$ cat config.mk
export PLATFORM = ihp-sg13g2
export DESIGN_NAME = mult_seq_handshake
export DESIGN_NICKNAME = d
export VERILOG_FILES = /design/src/rtl/mult_seq_handshake.sv
export SDC_FILE = /design/constraint.sdc
export NUM_CORES = 1
export LEC_CHECK = 0
export BUFFER_PORTS_ARGS = -buffer_cell sg13g2_buf_2
export CAP_MARGIN = 20
export CORE_ASPECT_RATIO = 1.1
export CORE_MARGIN = 20
export CORE_UTILIZATION = 63
export DETAILED_ROUTE_END_ITERATION = 6
export PLACE_DENSITY = 0.9
export SETUP_SLACK_MARGIN = 0.4
export SYNTH_ARGS = -nofsm -noshare
export SYNTH_HDL_FRONTEND = slang
export SYNTH_SLANG_ARGS = --single-unit
$ cat constraint.sdc
create_clock -name clk -period 3.1 [get_ports clk]
set_input_delay 0.155 -clock clk [delete_from_list [all_inputs] [get_ports clk]]
set_output_delay 0.155 -clock clk [all_outputs]
set_load 0.1 [all_outputs]
$ cat src/rtl/mult_seq_handshake.sv
// Iterative shift-add multiplier with valid/ready handshakes on both sides.
// Retires RADIX multiplier bits per BUSY cycle; signed mode multiplies magnitudes and fixes the sign at the end.
module mult_seq_handshake #(
    parameter int WIDTH = 32,
    parameter int RADIX = 1
) (
    input  logic               clk,
    input  logic               rst_n,
    input  logic               clr,
    input  logic               in_valid,
    output logic               in_ready,
    input  logic               in_signed,
    input  logic [WIDTH-1:0]   in_a,
    input  logic [WIDTH-1:0]   in_b,
    output logic               out_valid,
    input  logic               out_ready,
    output logic [2*WIDTH-1:0] out_p,
    output logic [1:0]         dbg_state
);
    // Handshake: a transfer happens on a rising edge where valid and ready are both high;
    // valid never depends on ready, and operands/product are only meaningful while valid.

    localparam int N  = WIDTH / RADIX;
    localparam int CW = $clog2(N + 1);
    localparam logic [CW-1:0] LAST = CW'(N);

    typedef enum logic [1:0] {
        IDLE = 2'd0,
        BUSY = 2'd1,
        DONE = 2'd2
    } state_t;

    state_t             state;
    logic [2*WIDTH-1:0] a_sh;
    logic [2*WIDTH-1:0] acc;
    logic [2*WIDTH-1:0] partial;
    logic [WIDTH-1:0]   b_sh;
    logic [CW-1:0]      cnt;
    logic               sign;

    logic               a_neg;
    logic               b_neg;
    logic [WIDTH-1:0]   a_mag;
    logic [WIDTH-1:0]   b_mag;

    // Magnitudes as unsigned WIDTH-bit values; the most negative operand maps onto itself.
    always_comb begin
        a_neg = in_signed & in_a[WIDTH-1];
        b_neg = in_signed & in_b[WIDTH-1];
        a_mag = a_neg ? (~in_a + 1'b1) : in_a;
        b_mag = b_neg ? (~in_b + 1'b1) : in_b;
    end

    // Partial product of the shifted multiplicand and the low RADIX multiplier bits.
    always_comb begin
        partial = '0;
        for (int i = 0; i < RADIX; i++) begin
            if (b_sh[i]) partial = partial + (a_sh << i);
        end
    end

    assign dbg_state = state;

    always_ff @(posedge clk or negedge rst_n) begin
        if (!rst_n) begin
            state     <= IDLE;
            in_ready  <= 1'b1;
            out_valid <= 1'b0;
            out_p     <= '0;
            a_sh      <= '0;
            b_sh      <= '0;
            acc       <= '0;
            cnt       <= '0;
            sign      <= 1'b0;
        end else if (clr) begin
            state     <= IDLE;
            in_ready  <= 1'b1;
            out_valid <= 1'b0;
            acc       <= '0;
            cnt       <= '0;
        end else begin
            case (state)
                IDLE: begin
                    if (in_valid) begin
                        a_sh     <= {{WIDTH{1'b0}}, a_mag};
                        b_sh     <= b_mag;
                        acc      <= '0;
                        cnt      <= '0;
                        sign     <= a_neg ^ b_neg;
                        in_ready <= 1'b0;
                        state    <= BUSY;
                    end
                end
                BUSY: begin
                    // N accumulate cycles, then one cycle to apply the sign and publish.
                    if (cnt == LAST) begin
                        out_p     <= sign ? (~acc + 1'b1) : acc;
                        out_valid <= 1'b1;
                        state     <= DONE;
                    end else begin
                        acc  <= acc + partial;
                        a_sh <= a_sh << RADIX;
                        b_sh <= b_sh >> RADIX;
                        cnt  <= cnt + 1'b1;
                    end
                end
                DONE: begin
                    if (out_ready) begin
                        out_valid <= 1'b0;
                        in_ready  <= 1'b1;
                        state     <= IDLE;
                    end
                end
                default: state <= IDLE;
            endcase
        end
    end
endmodule

==> impl_metrics.json, run 1 <==
{
  "metal2Wirelength_mm": 39.4,
  "seqPwrFrac": 0.489,
  "wl_mm": 80.1,
  "synth_cell_types": 39,
  "dieHeight_um": 290,
  "wl_metal3_mm": 32.0,
  "cts_root_buf": "buf_8",
  "vias": 21200,
  "synth.top_cells.by_area": "dfrbpq_1 32%, o21ai_1 10%, a21oi_1 6.4%, nand2_1 5.6%, buf_1 5.6%",
  "swShare": 0.266,
  "reg2reg_depth": 18,
  "synth_top_area_frac": 0.321,
  "grt_pass1_vias": 19100,
  "arrival_ns": 2.85,
  "r2r-end": "acc[60]",
  "gp_congestion": 0.557,
  "syn_to_final_growth_pct": 8.30,
  "grt_max_degree": 9,
  "synth.avg_cell_area_um2": 12.7,
  "layout.nets": 3122,
  "io_buffers": 137,
  "maxCapViolCount": 0,
  "drive_above_1_share": 0.0937,
  "hold_ws_ns": 0.0873,
  "startpoint": "b_sh[0]",
  "finalNonFillerCells": 3053,
  "power_mw": 9.68,
  "placed_cell_area_um2": 36500,
  "nWellTaps": 0,
  "rrSetupSlack_ns": 0.41,
  "hp-start": "in_a[30]",
  "final_max_slew_viol_count": 0,
  "fmax_mhz": 371,
  "synth_cells": 2836,
  "first_iter_violations": 1794,
  "required_ns": 3.26,
  "design.core.area_um2": 55800,
  "synth_area_um2": 35900,
  "ys_ff_latch": 235,
  "dpl_worst_slack_ns": 0.250,
  "irDropWorstVdd_mv": 12.9,
  "n_antenna_cell": 0,
  "row_count": 65,
  "fin_util": 0.697,
  "worstPathMaxFanout": 7,
  "p_leak_nw": 1300,
  "synth_most_common_cell": "o21ai_1",
  "yosysWarnings": 1,
  "synth-seq-area-share": 0.321,
  "wl_metal4_mm": 8.49,
  "crit_type": "flop to flop",
  "clock_latency_ns": 0.30,
  "overflow": 0,
  "antenna_found_initial": 0,
  "synth_nets": 2906,
  "skew_ns": 0.0157,
  "cts_made_buffers": 39,
  "start_util": 0.643,
  "status": "finished clean",
  "via_per_inst": 6.96,
  "critPathCapture": "acc[60]",
  "design_area_um2": 38900,
  "die_area_um2": 77700,
  "ant_nets": 0,
  "worst_slew_pin_slew_ns": 0.599,
  "hold_violations": 0,
  "slew_headroom": 0.761,
  "netlist_top_cells_count": "394 x o21ai_1, 277 x nand2_1, 276 x buf_1",
  "grt_usage": 0.128,
  "post-place-cells": 2957,
  "dr.pass1.iters": 6,
  "rr_startpoint": "b_sh[0]",
  "cts_tree": "built",
  "p_sw_mw": 2.57,
  "wl_per_cell_um": 26.2,
  "dp_hpwl_mm": 61.5,
  "critPathCaptureType": "flop",
  "rsz0062_at_grt": "yes",
  "p_per_area_nw_per_um2": 249,
  "pin_count": 138,
  "setup_slack_ns": 0.406,
  "start_kind": "flop",
  "clock_path_buffers": 3,
  "yosys_most_used_dff": "dfrbpq_1",
  "min_path_type": "primary input to flop",
  "yosysTopAreaCell": "dfrbpq_1",
  "drv_fanout": 0,
  "tns_ns": 0,
  "finalSetupViolCount": 0,
  "min_period_ns": 2.69,
  "clkTransAtPathRegs_ns": 0.03,
  "p_clk_frac": 0.277,
  "intPower_mw": 7.10,
  "fin_crit_sh": 0.869,
  "htree_levels": 3,
  "die_x_um": 268,
  "drcViolationCount": 0,
  "pwr-share-comb": 0.234,
  "grt_pass1_wl_mm": 123,
  "cts_sinks": 235
}
[how the worst min path moves through the flow]
| stage | endpoint | slack (ns) | cells past startpoint |
|---|---|---|---|
| finish | a_sh[31] | 0.09 | 3 |
| floorplan | a_sh[0] | 0.25 | 0 |
| CTS | b_sh[31] | 0.06 | 3 |
| global route | a_sh[0] | 0.07 | 3 |
| detailed placement | b_sh[1] | 0.28 | 2 |
| global placement | b_sh[1] | 0.27 | 2 |
[cell type report]
type / instances / area [um2]
inverter: 138 / 764
clock buffer: 42 / 1710
sequential: 235 / 11500
multi-input combinational: 2102 / 20500
timing repair buffer: 536 / 4340
fill: 2624 / 16900
[logic make-up after synthesis]
group / Yosys count / share of synthesized area
flops: 235 / 0.321
buf+inv: 499 / 0.110
xor+xnor: 215 / 0.0870
mux: 1 / 0.000506
compound gates: 832 / 0.227
simple gates: 1054 / 0.255
[placed cells by master, fill, tap and decap left out, types with 33 or more instances in the layout]
master and count:
buf_1 343, xor2_1 110, and2_1 55, o21ai_1 394
inv_1 133, nand3b_1 41, nand2b_1 38, a21oi_1 252
or2_1 45, nor2b_1 46, a22oi_1 83, nand2_1 276
nor2_1 239, buf_16 33, xnor2_1 105, dfrbpq_1 222
a21o_1 54, buf_2 182, nand3_1 161, nand4_1 35
nor3_1 45, a221oi_1 44
[power by group through the flow]
stage	registers (mW)	logic (mW)	clock network (mW)
floorplan	4.58	1.72	0
global placement	4.73	1.99	0
detailed placement	4.74	2.08	0
CTS	4.71	2.13	2.69
global route	4.75	2.45	2.80
finish	4.73	2.26	2.68
[routing by layer]
metal	GRT usage	up-vias	part of all wire
Metal2	0.335	9580	0.49
Metal3	0.181	1430	0.40
Metal1	-	10200	-
Metal5	0	-	0.0029
Metal4	0.0125	30	0.11
[registers in the layout, indices dropped and copies added, names as in the netlist]
signal and count:
a_sh 64, acc 64, b_sh 32, cnt 6
dbg_state 2, in_ready 1, out_p 64, out_valid 1
sign 1
[worst max-delay path: stages (launching register included)]
cell and delay [ns]:
dfrbpq_2 0.22, buf_8 0.10, buf_2 0.13, buf_8 0.11
o21ai_1 0.05, nand3_1 0.06, nand3_1 0.21, o21ai_1 0.19
nor3_1 0.08, nor3_2 0.16, a221oi_1 0.19, o21ai_1 0.22
o21ai_1 0.15, buf_2 0.12, and2_1 0.08, a221oi_1 0.17
xnor2_1 0.16, a21oi_2 0.09, o21ai_1 0.10
[repair_timing]
action / in CTS / in global routing
hold buffers: 1 / 0
pin swaps: 12 / 46
setup buffers: 10 / 43
endpoints found under the hold margin: 2 / 0
cloned: 0 / 0
resized for setup: 8 / 58
endpoints found under the setup margin: 26 / 42
No activity file was read; power rests on OpenSTA's default activity.
==> inputs of run 2 (changes only) <==
--- a/config.mk
+++ b/config.mk
@@ -8,8 +8,9 @@
 export BUFFER_PORTS_ARGS = -buffer_cell sg13g2_buf_2
 export CAP_MARGIN = 20
 export CORE_ASPECT_RATIO = 1.1
-export CORE_MARGIN = 20
+export CORE_MARGIN = 17
 export CORE_UTILIZATION = 63
+export CTS_BUF_LIST = sg13g2_buf_16
 export DETAILED_ROUTE_END_ITERATION = 6
 export PLACE_DENSITY = 0.9
 export SETUP_SLACK_MARGIN = 0.4
==> run 2 against run 1 <==
Against the previous run: total power up 4.3%; first-iteration DRC count up 15%; wire length increased by 4.6%; critical endpoint is now out_p[12].
==> impl_metrics.json, run 2 (synthesis results as in run 1) <==
{
  "status": "finished clean",
  "via_per_inst": 7.09,
  "fmax_mhz": 352,
  "required_ns": 3.23,
  "drive_above_1_share": 0.0973,
  "grt_max_degree": 9,
  "gp_congestion": 0.538,
  "slew_headroom": 0.814,
  "n_antenna_cell": 0,
  "dpl_worst_slack_ns": 0.213,
  "clock_path_buffers": 3,
  "io_buffers": 137,
  "nWellTaps": 0,
  "dp_hpwl_mm": 61.9,
  "htree_levels": 3,
  "start_util": 0.643,
  "crit_type": "flop to flop",
  "first_iter_violations": 2063,
  "antenna_found_initial": 1,
  "pwr-share-comb": 0.239,
  "tns_ns": 0,
  "vias": 21900,
  "fin_crit_sh": 0.918,
  "intPower_mw": 7.39,
  "irDropWorstVdd_mv": 9.79,
  "final_cell_mix": "394 x o21ai_1, 371 x buf_1, 273 x nand2_1",
  "pin_count": 138,
  "clock_latency_ns": 0.26,
  "p_leak_nw": 1290,
  "setup_slack_ns": 0.255,
  "arrival_ns": 2.97,
  "design.core.area_um2": 55800,
  "cts_sinks": 235,
  "power_mw": 10.1,
  "cts_root_buf": "buf_16",
  "die_x_um": 262,
  "skew_ns": 0.00774,
  "worstPathMaxFanout": 7,
  "worst_slew_pin_slew_ns": 0.466,
  "maxCapViolCount": 0,
  "wl_mm": 83.8,
  "p_sw_mw": 2.70,
  "overflow": 0,
  "dieHeight_um": 284,
  "start_kind": "flop",
  "die_area_um2": 74400,
  "cts_made_buffers": 39,
  "final_max_slew_viol_count": 0,
  "cts_tree": "built",
  "layout_commonest_cell": "o21ai_1",
  "syn_to_final_growth_pct": 9.95,
  "grt_pass1_vias": 19700,
  "critPathCaptureType": "flop",
  "drcViolationCount": 0,
  "hold_violations": 0,
  "wl_per_cell_um": 27.1,
  "ant_nets": 0,
  "seqPwrFrac": 0.469,
  "clkTransAtPathRegs_ns": 0.02,
  "swShare": 0.268,
  "grt_usage": 0.139,
  "reg_top3": "a_sh x64, acc x64, out_p x64",
  "row_count": 65,
  "p_clk_frac": 0.292,
  "grt_pass1_wl_mm": 128,
  "rsz0062_at_grt": "yes",
  "layout.nets": 3161,
  "min_path_type": "primary input to flop",
  "p_per_area_nw_per_um2": 256,
  "min_period_ns": 2.84,
  "drv_fanout": 0,
  "finalSetupViolCount": 0,
  "dr.pass1.iters": 5
}
==> run 2: cell types whose count changed in the layout (fill, tap and decap cells not counted), sizes merged <==
cell,change
dlygate4sd3,-1
buf,+40
==> run 2: power groups by stage <==
| stage | Combinational [mW] | Sequential, mW | Clock [mW] |
|---|---|---|---|
| after floorplan | 1.72 | 4.58 | 0 |
| after global placement | 2.01 | 4.73 | 0 |
| after detailed placement | 2.10 | 4.74 | 0 |
| after CTS | 2.21 | 4.72 | 2.94 |
| after global routing | 2.61 | 4.76 | 3.07 |
| final | 2.41 | 4.73 | 2.95 |
==> run 2: final cells by class <==
type | instances | area, um2
inverters | 138 | 762
multi-input cells | 2102 | 20500
clock buffers | 42 | 1910
fillers | 2556 | 16300
flip-flops and latches | 235 | 11500
repair buffers | 575 | 4710
==> run 2: repair_timing <==
action                     in CTS  in global routing
gates cloned                    0                  0
hold buffers                    0                  0
setup buffers                  37                 57
resized for setup              14                 73
pin swaps                      15                 49
setup endpoints to repair      23                 50
==> run 2: final timing paths <==
check | start | to | slack, ns | cells past startpoint
max | acc[1] | out_p[12] | 0.26 | 27
min | clr | in_ready | 0.06 | 2
max reg2reg | acc[1] | out_p[12] | 0.26 | 27
min reg2reg | b_sh[11] | b_sh[11] | 0.29 | 2
max in group asynchronous | rst_n | out_p[42] | 2.00 | 5
min in group asynchronous | rst_n | b_sh[18] | 0.16 | 1
==> run 2: layer usage <==
layer / vias up / GRT usage / wire length, um / part of all wire
Metal1: 10300 / - / - / -
Metal2: 9951 / 0.361 / 39300 / 0.47
Metal3: 1659 / 0.196 / 33300 / 0.40
Metal4: 39 / 0.0206 / 11000 / 0.13
Metal5: - / 0 / 250 / 0.0030
==> run 2: critical path, cell delays in order, from the launching register on <==
cell and delay (ns):
dfrbpq_2 0.22, or4_1 0.22, nor4_2 0.12, nand4_1 0.17
buf_1 0.10, buf_1 0.07, buf_1 0.07, buf_1 0.06
buf_1 0.07, buf_1 0.07, buf_1 0.07, buf_2 0.07
buf_2 0.08, buf_2 0.07, buf_1 0.06, buf_1 0.06
buf_2 0.07, buf_1 0.07, buf_1 0.07, buf_1 0.06
buf_1 0.06, buf_1 0.06, buf_1 0.07, buf_2 0.08
nand2b_1 0.11, o21ai_1 0.14, xnor2_1 0.21, a21oi_1 0.10
==> run 2: metrics by stage <==
step           instances  utilization  instance area (um2)  hold slack [ns]
6_report            3092        0.707                39500           0.0628
5_1_grt             3092        0.707                39500           0.0373
4_1_cts             3035        0.694                38700           0.0241
3_5_place_dp        2956        0.654                36500            0.278
3_3_place_gp        2956        0.654                36500            0.272
2_1_floorplan       2836            -                35900            0.252
==> inputs of run 3 (changes only) <==
--- a/config.mk
+++ b/config.mk
@@ -7,8 +7,8 @@
 export LEC_CHECK = 0
 export BUFFER_PORTS_ARGS = -buffer_cell sg13g2_buf_2
 export CAP_MARGIN = 20
-export CORE_ASPECT_RATIO = 1.1
-export CORE_MARGIN = 17
+export CORE_ASPECT_RATIO = 1.2
+export CORE_MARGIN = 18
 export CORE_UTILIZATION = 63
 export CTS_BUF_LIST = sg13g2_buf_16
 export DETAILED_ROUTE_END_ITERATION = 6
==> run 3 against run 2 <==
Against the previous run: first-iteration DRC count down 10%; hold slack better by 0.0066 ns; critical path depth down 10; die area up 1.5%; cell count down 1.0%; maximum frequency up 3.6%; clock power about the same; worst setup slack better by 0.098 ns.
==> impl_metrics.json, run 3 (synthesis results as in run 1) <==
{
  "status": "finished clean",
  "swShare": 0.263,
  "drive_above_1_share": 0.104,
  "worstPathMaxFanout": 8,
  "worst_slew_pin_slew_ns": 0.605,
  "ant_nets": 0,
  "via_per_inst": 7.07,
  "multi_input_area_um2": 20600,
  "drcViolationCount": 0,
  "skew_ns": 0.0183,
  "first_iter_violations": 1847,
  "hold_violations": 0,
  "cp_top_family": "compound AO/OA/AOI/OAI gates",
  "layout.nets": 3130,
  "start_util": 0.642,
  "path_cells": "buf_1 > a21o_1 > a22oi_1 > nand2b_1 > a221oi_1 > buf_2 > nor4_2 > nor3_2 > a221oi_1 > o21ai_1 > o21ai_1 > buf_2 > and2_1 > a221oi_1 > xnor2_1 > a21oi_1 > o21ai_1",
  "overflow": 0,
  "p_per_area_nw_per_um2": 254,
  "seqCellArea_um2": 11500,
  "critPathCaptureType": "flop",
  "layout_commonest_cell": "o21ai_1",
  "startpoint": "a_sh[6]",
  "rr_startpoint": "a_sh[6]",
  "antenna_found_initial": 0,
  "drv_fanout": 0,
  "crit_slowest_cell": "dfrbpq_1",
  "path_buf_inv": 3,
  "clock_latency_ns": 0.27,
  "io_buffers": 137,
  "final.fill_count": 2568,
  "gp_congestion": 0.548,
  "required_ns": 3.23,
  "row_count": 68,
  "wl_per_cell_um": 26.7,
  "arrival_ns": 2.88,
  "p_sw_mw": 2.63,
  "reg_top3": "a_sh x64, acc x64, out_p x64",
  "maxCapViolCount": 0,
  "dp_hpwl_mm": 61.6,
  "clock_path_buffers": 3,
  "htree_levels": 3,
  "start_kind": "flop",
  "seqPwrFrac": 0.474,
  "fmax_mhz": 364,
  "grt_pass1_wl_mm": 125,
  "crit_type": "flop to flop",
  "slowest_delay_ns": 0.28,
  "p_leak_nw": 1300,
  "min_period_ns": 2.75,
  "nWellTaps": 0,
  "finalSetupViolCount": 0,
  "power_mw": 10.0,
  "die_x_um": 254,
  "clkTransAtPathRegs_ns": 0.02,
  "cts_sinks": 235,
  "syn_to_final_growth_pct": 9.48,
  "dieHeight_um": 297,
  "cts_root_buf": "buf_16",
  "pin_count": 138,
  "final_cell_mix": "394 x o21ai_1, 339 x buf_1, 273 x nand2_1",
  "cts_tree": "built",
  "intPower_mw": 7.36,
  "hp-start": "clr",
  "tns_ns": 0,
  "slew_headroom": 0.759,
  "fin_crit_sh": 0.886,
  "wl_mm": 81.6,
  "irDropWorstVdd_mv": 5.27,
  "rsz0062_at_grt": "yes",
  "min_path_type": "primary input to flop",
  "n_antenna_cell": 0,
  "cts_made_buffers": 39,
  "grt_max_degree": 9,
  "p_clk_frac": 0.294,
  "design.core.area_um2": 55900,
  "grt_usage": 0.134,
  "dr.pass1.iters": 6,
  "grt_pass1_vias": 19200,
  "cts-hold-fix-buffers": 0,
  "die_area_um2": 75500,
  "vias": 21600,
  "hold_ws_ns": 0.0694,
  "pwr-share-comb": 0.232,
  "final_max_slew_viol_count": 0
}
## run 3: cell types whose count changed in the layout (fill, tap and decap cells not counted), moves of 4 or more
cell / previous run / this run
dfrbpq_1: 222 / 216
buf_1: 371 / 339
buf_4: 10 / 14
dfrbpq_2: 13 / 19
## run 3: path summary, 6_finish.rpt
kind / end / slack [ns] / cells past startpoint
max in group asynchronous: out_p[15] / 1.92 / 5
hold / removal: in_ready / 0.07 / 2
setup / recovery: acc[60] / 0.35 / 17
hold reg to reg: b_sh[17] / 0.28 / 2
setup reg to reg: acc[60] / 0.35 / 17
min in group asynchronous: acc[6] / 0.17 / 1
## run 3: per-layer routing
| metal | GRT usage | routed length, um |
|---|---|---|
| Metal4 | 0.00957 | 9870 |
| Metal2 | 0.362 | 39500 |
| Metal5 | 0 | 117 |
| Metal3 | 0.184 | 32100 |
## run 3: timing repair
item / CTS / global route
gates resized for setup: 8 / 97
endpoints found under the hold margin: 0 / 0
setup endpoints to repair: 22 / 43
pin swaps: 8 / 66
setup buffers: 12 / 52
## run 3: stage by stage
stage / util / worst slack (ns) / cell area, um2 / instances
floorplan: - / 0.490 / 35900 / 2836
global placement: 0.654 / 0.330 / 36500 / 2955
detailed placement: 0.654 / 0.194 / 36500 / 2955
CTS: 0.690 / 0.401 / 38600 / 3009
global route: 0.703 / 0.223 / 39300 / 3061
finish: 0.703 / 0.353 / 39300 / 3061
## run 3: power groups by stage
stage	Sequential (mW)	Combinational (mW)	Clock, mW
6_report	4.74	2.32	2.93
3_5_place_dp	4.76	2.08	0
4_1_cts	4.73	2.13	2.94
3_3_place_gp	4.74	2.00	0
2_1_floorplan	4.58	1.72	0
5_1_grt	4.77	2.52	3.06
## run 3: layout make-up
class / count / share of cell area
clock buffers: 42 / 0.0485
inverters: 138 / 0.0194
multi-input cells: 2102 / 0.524
flip-flops and latches: 235 / 0.294
repair buffers: 544 / 0.114
